This run uses the ASAP7 PDK with modified .lib files. The gates' delay, capacitance and power values were changed, so the results differ from those of the original ASAP7. The other PDK files (.lef, .gds, wire RC) are unchanged.

### config.mk
export PLATFORM = asap7
export DESIGN_NAME = sfx_sequencer
export DESIGN_NICKNAME = d
export VERILOG_FILES = /design/src/rtl/dino_audio_pkg.sv /design/src/rtl/sfx_tone_gen.sv /design/src/rtl/sfx_sequencer.sv
export SDC_FILE = /design/constraint.sdc
export NUM_CORES = 1
export LEC_CHECK = 0
export ABC_AREA = 1
export BC_NLDM_LIB_FILES = /design/modified/asap7sc7p5t_AO_RVT_FF_nldm_211120.lib /design/modified/asap7sc7p5t_INVBUF_RVT_FF_nldm_220122.lib /design/modified/asap7sc7p5t_OA_RVT_FF_nldm_211120.lib /design/modified/asap7sc7p5t_SIMPLE_RVT_FF_nldm_211120.lib /design/modified/asap7sc7p5t_SEQ_RVT_FF_nldm_220123.lib
export BUFFER_PORTS_ARGS = -buffer_cell BUFx4_ASAP7_75t_R
export CORE_ASPECT_RATIO = 0.75
export CORE_MARGIN = 1
export CORE_UTILIZATION = 50
export CORNER = BC
export DETAILED_ROUTE_END_ITERATION = 7
export PLACE_DENSITY = 0.78
export SLEW_MARGIN = 15
export SYNTH_ARGS = -nofsm -noshare
export SYNTH_HDL_FRONTEND = slang
export SYNTH_HIERARCHICAL = 1
export SYNTH_MINIMUM_KEEP_SIZE = 0
export SYNTH_SLANG_ARGS = --single-unit
export TNS_END_PERCENT = 100
### constraint.sdc
# times in ps, capacitances in fF
create_clock -name clk -period 460 [get_ports clk]
set_input_delay 92 -clock clk [delete_from_list [all_inputs] [get_ports clk]]
set_output_delay 92 -clock clk [all_outputs]
set_load 1 [all_outputs]
### src/rtl/dino_audio_pkg.sv
// Shared types and constants for the dino game audio path: state codes,
// counter widths and the default note pitches/durations.
package dino_audio_pkg;

    localparam int HP_W = 16;
    localparam int TK_W = 4;

    typedef enum logic [2:0] {
        ST_IDLE  = 3'd0,
        ST_JUMP0 = 3'd1,
        ST_JUMP1 = 3'd2,
        ST_OVER0 = 3'd3,
        ST_OVER1 = 3'd4,
        ST_OVER2 = 3'd5
    } sfx_state_t;

    localparam int unsigned DEF_JUMP_HP0   = 12588;
    localparam int unsigned DEF_JUMP_HP1   = 8392;
    localparam int unsigned DEF_OVER_HP0   = 16784;
    localparam int unsigned DEF_OVER_HP1   = 25175;
    localparam int unsigned DEF_OVER_HP2   = 50350;
    localparam int unsigned DEF_JUMP_TICKS = 4;
    localparam int unsigned DEF_OVER_TICKS = 12;

    // Jump pulses are locked out while the game-over melody plays.
    function automatic logic is_over_state(input sfx_state_t s);
        return (s == ST_OVER0) || (s == ST_OVER1) || (s == ST_OVER2);
    endfunction

    function automatic logic is_legal_state(input sfx_state_t s);
        return (s == ST_IDLE)  || (s == ST_JUMP0) || (s == ST_JUMP1) ||
               (s == ST_OVER0) || (s == ST_OVER1) || (s == ST_OVER2);
    endfunction

endpackage

### src/rtl/sfx_tone_gen.sv
// Square-wave generator: toggles the output every half_period clocks while
// enabled; clear restarts the wave low with the counter at zero.
module sfx_tone_gen
    import dino_audio_pkg::*;
(
    input  logic            clk,
    input  logic            rst_n,
    input  logic            clear,
    input  logic            enable,
    input  logic [HP_W-1:0] half_period,
    output logic            square
);

    logic [HP_W-1:0] cnt_q, cnt_d;
    logic            sq_q, sq_d;

    always_comb begin
        cnt_d = cnt_q;
        sq_d  = sq_q;
        if (clear || !enable) begin
            cnt_d = '0;
            sq_d  = 1'b0;
        end else if (cnt_q == (half_period - 16'd1)) begin
            cnt_d = '0;
            sq_d  = ~sq_q;
        end else begin
            cnt_d = cnt_q + 16'd1;
        end
    end

    always_ff @(posedge clk) begin
        if (!rst_n) begin
            cnt_q <= '0;
            sq_q  <= 1'b0;
        end else begin
            cnt_q <= cnt_d;
            sq_q  <= sq_d;
        end
    end

    assign square = sq_q;

endmodule

### src/rtl/sfx_sequencer.sv
// Sound-effect sequencer: plays the jump chirp and the game-over melody as
// square-wave notes timed in 60 Hz game ticks.
module sfx_sequencer
    import dino_audio_pkg::*;
#(
    parameter int unsigned JUMP_HP0   = DEF_JUMP_HP0,
    parameter int unsigned JUMP_HP1   = DEF_JUMP_HP1,
    parameter int unsigned OVER_HP0   = DEF_OVER_HP0,
    parameter int unsigned OVER_HP1   = DEF_OVER_HP1,
    parameter int unsigned OVER_HP2   = DEF_OVER_HP2,
    parameter int unsigned JUMP_TICKS = DEF_JUMP_TICKS,
    parameter int unsigned OVER_TICKS = DEF_OVER_TICKS
) (
    input  logic       clk,
    input  logic       rst_n,
    input  logic       i_tick_60hz,
    input  logic       i_jump_pulse,
    input  logic       i_game_over_pulse,
    output logic       o_sound,
    output logic       o_busy,
    output logic [2:0] o_state
);

    if (JUMP_HP0 < 2 || JUMP_HP0 > 65535 || JUMP_HP1 < 2 || JUMP_HP1 > 65535 ||
        OVER_HP0 < 2 || OVER_HP0 > 65535 || OVER_HP1 < 2 || OVER_HP1 > 65535 ||
        OVER_HP2 < 2 || OVER_HP2 > 65535) begin : g_bad_half_period
        $error("sfx_sequencer: every half-period must lie in 2..65535");
    end

    if (JUMP_TICKS < 1 || JUMP_TICKS > 15 ||
        OVER_TICKS < 1 || OVER_TICKS > 15) begin : g_bad_ticks
        $error("sfx_sequencer: note durations must lie in 1..15 ticks");
    end

    localparam logic [TK_W-1:0] JUMP_TK = TK_W'(JUMP_TICKS);
    localparam logic [TK_W-1:0] OVER_TK = TK_W'(OVER_TICKS);

    sfx_state_t      state_q, state_d;
    logic [TK_W-1:0] tick_q, tick_d;
    logic            tone_clear;
    logic [HP_W-1:0] half_period;

    // Events outrank tick-driven advancement, so a fresh note always gets
    // its full tick load even when a tick lands on the same cycle.
    always_comb begin
        state_d    = state_q;
        tick_d     = tick_q;
        tone_clear = 1'b0;
        if (!is_legal_state(state_q)) begin
            state_d    = ST_IDLE;
            tick_d     = '0;
            tone_clear = 1'b1;
        end else if (i_game_over_pulse) begin
            state_d    = ST_OVER0;
            tick_d     = OVER_TK;
            tone_clear = 1'b1;
        end else if (i_jump_pulse && !is_over_state(state_q)) begin
            state_d    = ST_JUMP0;
            tick_d     = JUMP_TK;
            tone_clear = 1'b1;
        end else if (state_q != ST_IDLE && i_tick_60hz) begin
            if (tick_q <= TK_W'(1)) begin
                tone_clear = 1'b1;
                case (state_q)
                    ST_JUMP0: begin
                        state_d = ST_JUMP1;
                        tick_d  = JUMP_TK;
                    end
                    ST_OVER0: begin
                        state_d = ST_OVER1;
                        tick_d  = OVER_TK;
                    end
                    ST_OVER1: begin
                        state_d = ST_OVER2;
                        tick_d  = OVER_TK;
                    end
                    default: begin
                        state_d = ST_IDLE;
                        tick_d  = '0;
                    end
                endcase
            end else begin
                tick_d = tick_q - TK_W'(1);
            end
        end
    end

    always_ff @(posedge clk) begin
        if (!rst_n) begin
            state_q <= ST_IDLE;
            tick_q  <= '0;
        end else begin
            state_q <= state_d;
            tick_q  <= tick_d;
        end
    end

    always_comb begin
        half_period = HP_W'(JUMP_HP0);
        case (state_q)
            ST_JUMP1: half_period = HP_W'(JUMP_HP1);
            ST_OVER0: half_period = HP_W'(OVER_HP0);
            ST_OVER1: half_period = HP_W'(OVER_HP1);
            ST_OVER2: half_period = HP_W'(OVER_HP2);
            default:  half_period = HP_W'(JUMP_HP0);
        endcase
    end

    sfx_tone_gen u_tone (
        .clk         (clk),
        .rst_n       (rst_n),
        .clear       (tone_clear),
        .enable      (state_q != ST_IDLE),
        .half_period (half_period),
        .square      (o_sound)
    );

    assign o_busy  = (state_q != ST_IDLE);
    assign o_state = state_q;

endmodule

### asap7_excerpts/config.mk
# Some lines of asap7/config.mk
# A value set with ?= is a default, which the design's own settings replace.
export DONT_USE_CELLS          = *x1p*_ASAP7* *xp*_ASAP7*
export DONT_USE_CELLS          += SDF* ICG*
export IO_PLACER_H             ?= M4
export IO_PLACER_V             ?= M5
export PLACE_DENSITY ?= 0.60
export MIN_ROUTING_LAYER       ?= M2
export MIN_CLK_ROUTING_LAYER   ?= M4
export MAX_ROUTING_LAYER       ?= M7
### asap7_excerpts/tech.lef
# Some lines of asap7/lef/asap7_tech_1x_201209.lef
LAYER M1
  TYPE ROUTING ;
  DIRECTION VERTICAL ;
  PITCH 0.036 ;
  WIDTH 0.018 ;
END M1
LAYER M2
  TYPE ROUTING ;
  DIRECTION HORIZONTAL ;
  WIDTH 0.018 ;
  PITCH 0.045 0.036 ;
END M2
LAYER M3
  TYPE ROUTING ;
  DIRECTION VERTICAL ;
  PITCH 0.036 ;
  WIDTH 0.018 ;
END M3
LAYER M4
  TYPE ROUTING ;
  DIRECTION HORIZONTAL ;
  PITCH 0.048 ;
  WIDTH 0.024 ;
END M4
LAYER M5
  TYPE ROUTING ;
  DIRECTION VERTICAL ;
  PITCH 0.048 ;
  WIDTH 0.024 ;
END M5
LAYER M6
  TYPE ROUTING ;
  DIRECTION HORIZONTAL ;
  PITCH 0.064 ;
  WIDTH 0.032 ;
END M6
LAYER M7
  TYPE ROUTING ;
  DIRECTION VERTICAL ;
  PITCH 0.064 ;
  WIDTH 0.032 ;
  TYPE ROUTING ;
  DIRECTION VERTICAL ;
END M7
# Some lines of asap7/lef/asap7sc7p5t_28_R_1x_220121a.lef
SITE asap7sc7p5t
  CLASS CORE ;
  SIZE 0.054 BY 0.270 ;
END asap7sc7p5t
### asap7_excerpts/setRC.tcl
# Some lines of asap7/setRC.tcl
# Resistance in kohm and capacitance in fF, per um of wire. Final timing uses extracted values instead.
set_layer_rc -layer M2 -resistance 4.62311E-02 -capacitance 1.84542E-01
set_layer_rc -layer M3 -resistance 3.63251E-02 -capacitance 1.53955E-01
set_layer_rc -layer M4 -resistance 2.03083E-02 -capacitance 1.89434E-01
set_layer_rc -layer M5 -resistance 1.93005E-02 -capacitance 1.71593E-01
set_layer_rc -layer M6 -resistance 1.18619E-02 -capacitance 1.76146E-01
set_layer_rc -layer M7 -resistance 1.25311E-02 -capacitance 1.47030E-01
set_wire_rc -signal -resistance 3.23151E-02 -capacitance 1.73323E-01
set_wire_rc -clock -resistance 5.13971E-02 -capacitance 1.44549E-01
### asap7_excerpts/modified/cells.lib
/* modified .lib: these are not the original PDK's values */
/* An excerpt, not the whole library; the values are the modified ones that the flow read. Cells:
   for some kinds of gate, the type with the most instances after synthesis. Some cells of the worst
   setup path after layout are included. Delay tables are given for some arcs of that path, cut to
   the rows and columns near its slews and loads. The other tables are samples, cut to their first
   index points. Units and nominal conditions, the same in each file, are given once. Other cells,
   attributes and tables are omitted. */
/* /design/modified/asap7sc7p5t_AO_RVT_FF_nldm_211120.lib (modified) */
library (asap7sc7p5t_AO_RVT_FF_nldm_211120) {
  delay_model : table_lookup;
  capacitive_load_unit (1,ff);
  leakage_power_unit : "1pW";
  time_unit : "1ps";
  voltage_unit : "1V";
  nom_voltage : 0.77;
  lu_table_template (delay_template_7x7_x1) {
    variable_1 : input_net_transition;
    variable_2 : total_output_net_capacitance;
  }
  cell (AO21x1_ASAP7_75t_R) {
    area : 0.08748;
    leakage_power () {
      value : 94.3174;
    }
    pin (Y) {
      direction : output;
      function : "(A1 * A2) + (B)";
      max_capacitance : 46.08;
      timing () {
        related_pin : "A1";
        timing_sense : positive_unate;
        timing_type : combinational;
        cell_rise (delay_template_7x7_x1) {
          index_1 ("5, 10, 20");
          index_2 ("0.72, 1.44");
          values ( \
            "10.5827, 12.535", \
            "11.3363, 13.2917", \
            "12.5839, 14.5751" \
          );
        }
      }
    }
    pin (A1) {
      direction : input;
      capacitance : 0.77501;
      rise_capacitance : 0.77501;
      fall_capacitance : 0.764496;
    }
    pin (A2) {
      direction : input;
      capacitance : 0.792716;
      rise_capacitance : 0.792716;
      fall_capacitance : 0.792501;
    }
    pin (B) {
      direction : input;
      capacitance : 0.793079;
      rise_capacitance : 0.783523;
      fall_capacitance : 0.793079;
    }
  }
}
/* /design/modified/asap7sc7p5t_INVBUF_RVT_FF_nldm_220122.lib (modified) */
library (asap7sc7p5t_INVBUF_RVT_FF_nldm_211120) {
  lu_table_template (delay_template_7x7_x1) {
    variable_1 : input_net_transition;
    variable_2 : total_output_net_capacitance;
  }
  cell (BUFx3_ASAP7_75t_R) {
    area : 0.08748;
    leakage_power () {
      value : 332.686;
    }
    pin (Y) {
      direction : output;
      function : "A";
      max_capacitance : 92.16;
      timing () {
        related_pin : "A";
        timing_sense : positive_unate;
        timing_type : combinational;
        cell_rise (delay_template_7x7_x1) {
          index_1 ("5, 10");
          index_2 ("1.44, 2.88, 5.76");
          values ( \
            "14.2669, 16.323, 19.8873", \
            "16.1472, 18.1764, 21.7272" \
          );
        }
      }
    }
    pin (A) {
      direction : input;
      capacitance : 0.644967;
      rise_capacitance : 0.64483;
      fall_capacitance : 0.644967;
    }
  }
  cell (INVx1_ASAP7_75t_R) {
    area : 0.04374;
    leakage_power () {
      value : 64.5801;
    }
    pin (Y) {
      direction : output;
      function : "!A";
      max_capacitance : 46.08;
      timing () {
        related_pin : "A";
        timing_sense : negative_unate;
        timing_type : combinational;
        cell_rise (delay_template_7x7_x1) {
          index_1 ("20, 40");
          index_2 ("2.88, 5.76");
          values ( \
            "20.4144, 30.0709", \
            "27.2297, 38.8729" \
          );
        }
      }
    }
    pin (A) {
      direction : input;
      capacitance : 0.847808;
      rise_capacitance : 0.847761;
      fall_capacitance : 0.847808;
    }
  }
}
/* /design/modified/asap7sc7p5t_OA_RVT_FF_nldm_211120.lib (modified) */
library (asap7sc7p5t_OA_RVT_FF_nldm_211120) {
  lu_table_template (delay_template_7x7_x1) {
    variable_1 : input_net_transition;
    variable_2 : total_output_net_capacitance;
  }
  cell (OAI21x1_ASAP7_75t_R) {
    area : 0.11664;
    leakage_power () {
      value : 135.53;
    }
    pin (Y) {
      direction : output;
      function : "(!A1 * !A2) + (!B)";
      max_capacitance : 46.08;
      timing () {
        related_pin : "A1";
        timing_sense : negative_unate;
        timing_type : combinational;
        cell_rise (delay_template_7x7_x1) {
          index_1 ("5, 10, 20");
          index_2 ("0.72, 1.44, 2.88");
          values ( \
            "8.38651, 10.494, 14.5717", \
            "10.0425, 12.1169, 16.2071", \
            "12.8061, 15.372, 19.7533" \
          );
        }
      }
    }
    pin (A1) {
      direction : input;
      capacitance : 1.42509;
      rise_capacitance : 1.42509;
      fall_capacitance : 1.40866;
    }
    pin (A2) {
      direction : input;
      capacitance : 1.24076;
      rise_capacitance : 1.23925;
      fall_capacitance : 1.24076;
    }
    pin (B) {
      direction : input;
      capacitance : 1.58572;
      rise_capacitance : 1.58501;
      fall_capacitance : 1.58572;
    }
  }
}
/* /design/modified/asap7sc7p5t_SIMPLE_RVT_FF_nldm_211120.lib (modified) */
library (asap7sc7p5t_SIMPLE_RVT_FF_nldm_250407) {
  lu_table_template (delay_template_7x7) {
    variable_1 : input_net_transition;
    variable_2 : total_output_net_capacitance;
  }
  power_lut_template (power_template_7x7) {
    variable_1 : input_transition_time;
    variable_2 : total_output_net_capacitance;
  }
  cell (AND3x2_ASAP7_75t_R) {
    area : 0.10206;
    cell_leakage_power : 134.346;
    leakage_power () {
      value : 134.346;
    }
    pin (Y) {
      direction : output;
      function : "(A * B * C)";
      max_capacitance : 92.16;
    }
    pin (A) {
      direction : input;
      capacitance : 0.62142;
      rise_capacitance : 0.620602;
      fall_capacitance : 0.62142;
    }
    pin (B) {
      direction : input;
      capacitance : 0.581718;
      rise_capacitance : 0.581718;
      fall_capacitance : 0.571283;
    }
    pin (C) {
      direction : input;
      capacitance : 0.613242;
      rise_capacitance : 0.613242;
      fall_capacitance : 0.601992;
    }
  }
  cell (AND3x4_ASAP7_75t_R) {
    area : 0.20412;
    pin (Y) {
      direction : output;
      function : "(A * B * C)";
      max_capacitance : 184.32;
      timing () {
        related_pin : "C";
        timing_sense : positive_unate;
        timing_type : combinational;
        cell_fall (delay_template_7x7) {
          index_1 ("10, 20, 40");
          index_2 ("2.88, 5.76, 11.52");
          values ( \
            "21.9823, 24.5428, 28.7576", \
            "25.4556, 28.0188, 32.2239", \
            "31.93, 34.5283, 38.7697" \
          );
        }
      }
    }
    pin (A) {
      direction : input;
      capacitance : 1.031;
      rise_capacitance : 1.02907;
      fall_capacitance : 1.031;
    }
    pin (B) {
      direction : input;
      capacitance : 0.988675;
      rise_capacitance : 0.988675;
      fall_capacitance : 0.958008;
    }
    pin (C) {
      direction : input;
      capacitance : 1.02238;
      rise_capacitance : 1.02238;
      fall_capacitance : 0.99066;
    }
  }
  cell (NAND2x1_ASAP7_75t_R) {
    area : 0.08748;
    cell_leakage_power : 132.171;
    leakage_power () {
      value : 132.171;
    }
    pin (Y) {
      direction : output;
      function : "(!A) + (!B)";
      max_capacitance : 46.08;
    }
    pin (A) {
      direction : input;
      capacitance : 1.15451;
      rise_capacitance : 1.15451;
      fall_capacitance : 1.11848;
    }
    pin (B) {
      direction : input;
      capacitance : 1.15619;
      rise_capacitance : 1.15447;
      fall_capacitance : 1.15619;
    }
  }
  cell (NAND2x2_ASAP7_75t_R) {
    area : 0.1458;
    pin (Y) {
      direction : output;
      function : "(!A) + (!B)";
      max_capacitance : 92.16;
      timing () {
        related_pin : "A";
        timing_sense : negative_unate;
        timing_type : combinational;
        cell_rise (delay_template_7x7) {
          index_1 ("5, 10");
          index_2 ("1.44, 2.88");
          values ( \
            "7.9333, 10.0115", \
            "9.62908, 11.7199" \
          );
        }
      }
    }
    pin (A) {
      direction : input;
      capacitance : 2.24603;
      rise_capacitance : 2.24603;
      fall_capacitance : 2.17872;
    }
    pin (B) {
      direction : input;
      capacitance : 2.37728;
      rise_capacitance : 2.37321;
      fall_capacitance : 2.37728;
    }
  }
  cell (NOR2x1_ASAP7_75t_R) {
    area : 0.08748;
    cell_leakage_power : 111.012;
    leakage_power () {
      value : 111.012;
    }
    pin (Y) {
      direction : output;
      function : "(!A * !B)";
      max_capacitance : 46.08;
      internal_power () {
        related_pin : "B";
        rise_power (power_template_7x7) {
          index_1 ("5, 10, 20");
          index_2 ("0.72, 1.44");
          values ( \
            "0.524499, 0.536621", \
            "0.511023, 0.521075", \
            "0.508641, 0.513742" \
          );
        }
      }
    }
    pin (A) {
      direction : input;
      capacitance : 1.22017;
      rise_capacitance : 1.17908;
      fall_capacitance : 1.22017;
    }
    pin (B) {
      direction : input;
      capacitance : 1.23669;
      rise_capacitance : 1.23669;
      fall_capacitance : 1.2345;
    }
  }
  cell (NOR2x2_ASAP7_75t_R) {
    area : 0.1458;
    pin (Y) {
      direction : output;
      function : "(!A * !B)";
      max_capacitance : 92.16;
      timing () {
        related_pin : "B";
        timing_sense : negative_unate;
        timing_type : combinational;
        cell_fall (delay_template_7x7) {
          index_1 ("5, 10, 20");
          index_2 ("1.44, 2.88, 5.76, 11.52, 23.04");
          values ( \
            "7.27648, 9.55793, 13.8788, 22.293, 38.9661", \
            "8.93675, 11.3915, 15.7626, 24.2358, 40.9478", \
            "11.0794, 14.3257, 19.526, 28.122, 44.891" \
          );
        }
      }
    }
    pin (A) {
      direction : input;
      capacitance : 2.36131;
      rise_capacitance : 2.28343;
      fall_capacitance : 2.36131;
    }
    pin (B) {
      direction : input;
      capacitance : 2.49377;
      rise_capacitance : 2.49377;
      fall_capacitance : 2.48904;
    }
  }
  cell (TIELOx1_ASAP7_75t_R) {
    area : 0.04374;
    cell_leakage_power : 3.72073;
    leakage_power () {
      value : 3.72073;
    }
    pin (L) {
      direction : output;
      function : "0";
    }
  }
  cell (XOR2x2_ASAP7_75t_R) {
    area : 0.16038;
    cell_leakage_power : 353.293;
    leakage_power () {
      value : 353.293;
    }
    pin (Y) {
      direction : output;
      function : "(A * !B) + (!A * B)";
      max_capacitance : 92.16;
      timing () {
        related_pin : "A";
        timing_sense : non_unate;
        timing_type : combinational;
        cell_fall (delay_template_7x7) {
          index_1 ("10, 20");
          index_2 ("1.44, 2.88");
          values ( \
            "17.0391, 19.2024", \
            "19.7154, 21.8673" \
          );
        }
      }
      internal_power () {
        related_pin : "B";
        rise_power (power_template_7x7) {
          index_1 ("5, 10");
          index_2 ("1.44, 2.88");
          values ( \
            "0.892636, 0.901959", \
            "0.884184, 0.89539" \
          );
        }
      }
    }
    pin (A) {
      direction : input;
      capacitance : 0.936076;
      rise_capacitance : 0.863596;
      fall_capacitance : 0.936076;
    }
    pin (B) {
      direction : input;
      capacitance : 1.01684;
      rise_capacitance : 1.01684;
      fall_capacitance : 1.01069;
    }
  }
}
/* /design/modified/asap7sc7p5t_SEQ_RVT_FF_nldm_220123.lib (modified) */
library (asap7sc7p5t_SEQ_RVT_FF_nldm_220123) {
  lu_table_template (delay_template_7x7) {
    variable_1 : input_net_transition;
    variable_2 : total_output_net_capacitance;
  }
  power_lut_template (passive_power_template_7x1) {
    variable_1 : input_transition_time;
  }
  cell (DFFHQNx1_ASAP7_75t_R) {
    area : 0.2916;
    leakage_power () {
      value : 209.47;
    }
    pin (QN) {
      direction : output;
      function : "IQN";
      max_capacitance : 46.08;
      timing () {
        related_pin : "CLK";
        timing_sense : non_unate;
        timing_type : rising_edge;
        cell_rise (delay_template_7x7) {
          index_1 ("40, 80, 160");
          index_2 ("11.52, 23.04");
          values ( \
            "92.0545, 129.153", \
            "97.93, 135.043", \
            "105.598, 142.712" \
          );
        }
      }
    }
    pin (CLK) {
      direction : input;
      capacitance : 0.605532;
      rise_capacitance : 0.600241;
      fall_capacitance : 0.605532;
      internal_power () {
        when : "(!D * !QN)";
        fall_power (passive_power_template_7x1) {
          index_1 ("5, 10");
          values ( \
            "0.59125, 0.586477" \
          );
        }
      }
    }
    pin (D) {
      direction : input;
      capacitance : 0.720766;
      rise_capacitance : 0.720766;
      fall_capacitance : 0.718337;
    }
    ff (IQN,IQNN) {
      clocked_on : "CLK";
      next_state : "!D";
    }
  }
}
(results with the modified .lib)
==> Cells and area after synthesis, for the excerpt's cell types <==
{ "synth_cells_by_type": {"columns": ["lib_cell", "n", "area_um2"], "rows": [
  ["XOR2x2", 31, 4.972],
  ["INVx1", 28, 1.225],
  ["DFFHQNx1", 24, 6.998],
  ["NOR2x1", 22, 1.925],
  ["NAND2x1", 20, 1.750],
  ["AO21x1", 19, 1.662],
  ["AND3x2", 16, 1.633],
  ["NAND2x2", 9, 1.312],
  ["NOR2x2", 6, 0.875],
  ["AND3x4", 4, 0.816],
  ["OAI21x1", 3, 0.350],
  ["BUFx3", 3, 0.262],
  ["TIELOx1", 1, 0.044],
  ["types not in the excerpt (19)", 78, 9.608],
  ["all cells", 264, 33.432]
]} }

==> Worst setup path after layout, arc by arc <==
Extracted parasitics: loads include the wires, and delays are computed at the effective capacitance, not at the whole load.
{ "layout_launch": {"kind": "reg2reg", "launch_clock_arrival_ps": 45.7} }
{ "layout_arcs": {"columns": ["lib_cell", "arc", "edge_in_out", "input_wire_delay_ps", "in_slew_ps", "output_load_fF", "cell_delay_ps"], "rows": [
  ["DFFHQNx1", "CLK to QN", "rise to rise", 0.0, 40.4, 13.62, 98.3],
  ["NOR2x1", "B to Y", "rise to fall", 0.6, 109.8, 3.35, 38.1],
  ["NAND2x1", "B to Y", "fall to rise", 0.2, 48.3, 2.21, 22.1],
  ["NAND2x1", "B to Y", "rise to fall", 0.1, 26.0, 6.36, 23.4],
  ["INVx1", "A to Y", "fall to rise", 0.2, 38.0, 4.64, 33.4],
  ["NOR2x1", "B to Y", "rise to fall", 0.2, 46.3, 3.12, 26.8],
  ["NAND2x2", "B to Y", "fall to rise", 0.3, 34.9, 2.52, 15.6],
  ["NOR2x2", "B to Y", "rise to fall", 0.2, 17.6, 5.84, 18.4],
  ["NAND2x1", "B to Y", "fall to rise", 0.6, 27.3, 0.90, 12.4],
  ["XOR2x2", "A to Y", "rise to fall", 0.1, 13.5, 2.23, 19.1],
  ["NAND2x2", "A to Y", "fall to rise", 0.2, 9.0, 2.53, 10.8],
  ["NOR2x2", "B to Y", "rise to fall", 0.2, 13.3, 2.82, 12.2],
  ["AND3x4", "C to Y", "fall to fall", 0.1, 15.7, 4.23, 25.0],
  ["NAND2x2", "B to Y", "fall to rise", 0.5, 11.1, 12.74, 23.2],
  ["AND3x2", "A to Y", "rise to rise", 2.5, 47.8, 1.01, 28.9]
]} }
{ "layout_capture": {"arrival_time_ps": 459.4, "required_ps": 495.4, "slack_ps": 36.0} }

(results with the modified .lib)
==> key figures <==
Clocking
  • Clk pin slew, worst setup/hold paths: between 40 and 50 ps
  • Cts bufs inserted: 3
  • CTS Hold Bufs: 0
  • Clk sinks: 24
  • Clock Latency Late Sink: 47 ps
  • Max Buffers Root-to-Sink: 2
  • CTS resizes: 0
  • Root Driver: BUFx2
  • CTS tree: done
  • H-Tree Depth: 1
  • Setup repair bufs after CTS: 0

Floorplan
  • FP Rows: 25
  • IO Pins: 10
  • Initial core utilization: 0.5271
  • Die width: between 10 and 15 um
  • Core area: 63.42 um2
  • Die Area: 103.9 um2
  • Die height: 9.082 um

Drt
  • Wirelength per Cell: 1.506 um
  • Via/cell ratio: 6.149
  • Remaining DRCs: 0
  • Initial detailed-routing violation count: 50
  • Post-DRT Antenna Nets: 0
  • Routed vias: approximately 2000
  • Routed wire length: 485 um
  • Drt first pass iters: 3

Critical path
  • Crit-path cells: NOR2x1 -> NAND2x1 -> NAND2x1 -> INVx1 -> NOR2x1 -> NAND2x2 -> NOR2x2 -> NAND2x1 -> XOR2x2 -> NAND2x2 -> NOR2x2 -> AND3x4 -> NAND2x2 -> AND3x2
  • Crit-path slowest cell: DFFHQNx1
  • Crit start category: register
  • Kind of critical path: register to register
  • Reg2Reg Depth: 14
  • Max stage delay on crit path: 98 ps
  • Crit. End Element: register
  • Critical Path RT: roughly 500 ps
  • R2R Path End: u_tone/cnt_q[9]$_SDFF_PP0_
  • Critical path arrival: 459 ps
  • CP Max Fanout: 16
  • Worst R2R Start: o_state[1]$_SDFFE_PN0P_
  • R2R Setup Slk: roughly 36 ps
  • CP startpoint: o_state[1]$_SDFFE_PN0P_
  • CP Capture Point: u_tone/cnt_q[9]$_SDFF_PP0_

Power and ir drop
  • Logic pwr share: 0.323
  • Clock network power share: 0.247
  • Power density cells: 4496 nW/um2
  • Cell Int Power: 0.09788 mW
  • Lkg Pwr: 43.97 nW
  • Peak VDD IR: about 0.0015 V
  • Reg power frac: 0.430
  • Sw Ratio: 0.3824
  • P_sw: 0.06064 mW

Placement
  • PortBufs: 9
  • HPWL Detailed: 409.9 um
  • Placed cell areas: 34.90 um2
  • Dpl cells: between 300 and 400
  • Routability Congestion: 0.5568

Timing
  • Fin. Hold Viols: 0
  • RSZ-0062 raised after global routing: false
  • Final slew viol count: 0
  • Worst Skew: 4.339 ps
  • Final Cycle Share: 0.9218
  • Worst-Margin Slew: 109.8 ps
  • Slew HR: 0.6569
  • FMAX: 2.358 GHz
  • Minimum clock period: 424.0 ps
  • Final setup viols: 0
  • Setup tns final: 0 ps

Yosys
  • Distinct cells, synth: 32
  • Syn Inst Count: 264
  • Async S/R FF share, synth: 0
  • Syn Area/Cell: 0.1266 um2
  • Ys flop type: DFFHQNx1
  • Syn. warnings: 33
  • Yosys reg bits: 24
  • Sequential fraction of the synthesis area: 0.2093
  • Synthesized area: 33.43 um2

Cells and area
  • Share of layout cells above drive strength 1: 0.4044
  • Post-route cell area: 35.27 um2
  • Reg area: 6.998 um2
  • Area occupied by multi-input gates: around 23 um2
  • Commonest non-fill, non-tap cells in the layout: 31 x XOR2x2, 28 x INVx1, 24 x DFFHQNx1, 22 x NOR2x1, 20 x NAND2x1
  • Syn-to-layout area delta: 5.495%
  • Fin cells: 322
  • Fin util: 0.5561
  • Nets@finish: 278
  • # fillers: between 300 and 400
  • N_diodes: 0
  • Most common cell after layout, fill and taps aside: XOR2x2

GRT
  • Grt ovf: 0
  • GRT Total Usage: 0.06115
  • Global-route wire length before repair: 833 um
  • Vias in the first global route: 1932
  • Largest net degree at the start of global routing: 18

Outcome
  • Run status: complete, no violations

Flow run
  • Total of max-cap violations: 0

Min path
  • Hold Path Class: register to register
## worst max-delay path, delay by kind of cell (launching register included)
family | cells | cell delay, ps
XOR/XNOR | 1 | 19
flip-flops | 1 | 98
AND/OR/NAND/NOR | 12 | 257
buffers and inverters | 1 | 33
## layer usage
layer,wire length [um],GRT usage,share of wire,vias to the layer above
M4,22,0.01478,0.045,10
M7,0,0,0,-
M2,221,0.1463,0.46,1073
M3,229,0.1203,0.47,50
M5,11,0.01268,0.023,0
M6,0,0,0,0
M1,-,-,-,847
## metrics by stage
step           setup slack, ps  hold WS [ps]  power [mW]
2_1_floorplan            77.14         56.74      0.1173
3_3_place_gp             45.87         59.62      0.1213
3_5_place_dp             40.10         59.41      0.1217
4_1_cts                  36.53         62.43      0.1599
5_1_grt                  18.18         62.48      0.1633
6_report                 35.99         62.07      0.1586
## registers in the layout, indices dropped and copies added (netlist names)
register	flops
u_tone/cnt_q	16
tick_q	4
o_state	3
u_tone/square	1
## power by group through the flow
stage	sequential, mW	combinational, mW	clock, mW
floorplan	0.0681	0.0492	0
global placement	0.0705	0.0509	0
detailed placement	0.0705	0.0512	0
CTS	0.0682	0.0513	0.0404
global route	0.0684	0.0532	0.0417
finish	0.0682	0.0512	0.0392
## final cells by class
type,instances,share of cell area
Tie cell,2,0.002480
Inverter,35,0.05333
Multi-Input combinational cell,196,0.6631
Tap cell,50,0.04134
Clock buffer,4,0.01033
Sequential cell,24,0.1984
Timing Repair Buffer,11,0.03100
## worst min path at each step
stage,startpoint,to,slack (ps),cells past startpoint
6_report,tick_q[0]$_SDFFE_PP0P_,tick_q[0]$_SDFFE_PP0P_,62,2
5_1_grt,i_game_over_pulse,tick_q[3]$_SDFFE_PN0P_,62,3
4_1_cts,tick_q[0]$_SDFFE_PP0P_,tick_q[0]$_SDFFE_PP0P_,62,2
3_5_place_dp,tick_q[0]$_SDFFE_PP0P_,tick_q[0]$_SDFFE_PP0P_,59,2
3_3_place_gp,tick_q[0]$_SDFFE_PP0P_,tick_q[0]$_SDFFE_PP0P_,60,2
2_1_floorplan,tick_q[0]$_SDFFE_PP0P_,tick_q[0]$_SDFFE_PP0P_,57,2
## logic make-up after synthesis
group                     synth area share
other                             0.001308
buffers and inverters              0.08984
AOI/OAI and AO/OA                   0.1287
and+or+nand+nor                     0.3781
DFF                                 0.2093
xor gates and xnor gates            0.1928
## synth_stat cells, types with 2 or more instances
cell type | n | area share
OAI21x1 | 3 | 0.010
XOR2x2 | 31 | 0.15
BUFx3 | 3 | 0.0078
AOI21x1 | 14 | 0.049
AND2x4 | 2 | 0.0087
AND3x2 | 16 | 0.049
XOR2x1 | 2 | 0.010
BUFx12f | 2 | 0.016
DFFHQNx1 | 24 | 0.21
NOR2x1 | 22 | 0.058
INVx3 | 2 | 0.0044
AND3x4 | 4 | 0.024
INVx1 | 28 | 0.037
AND3x1 | 15 | 0.039
XNOR2x2 | 7 | 0.034
AND2x2 | 11 | 0.029
NOR2x2 | 6 | 0.026
NAND2x2 | 9 | 0.039
AO21x1 | 19 | 0.050
NAND2x1 | 20 | 0.052
INVx2 | 3 | 0.0052
NAND3x1 | 11 | 0.053
Power figures use the tool's default switching activity.
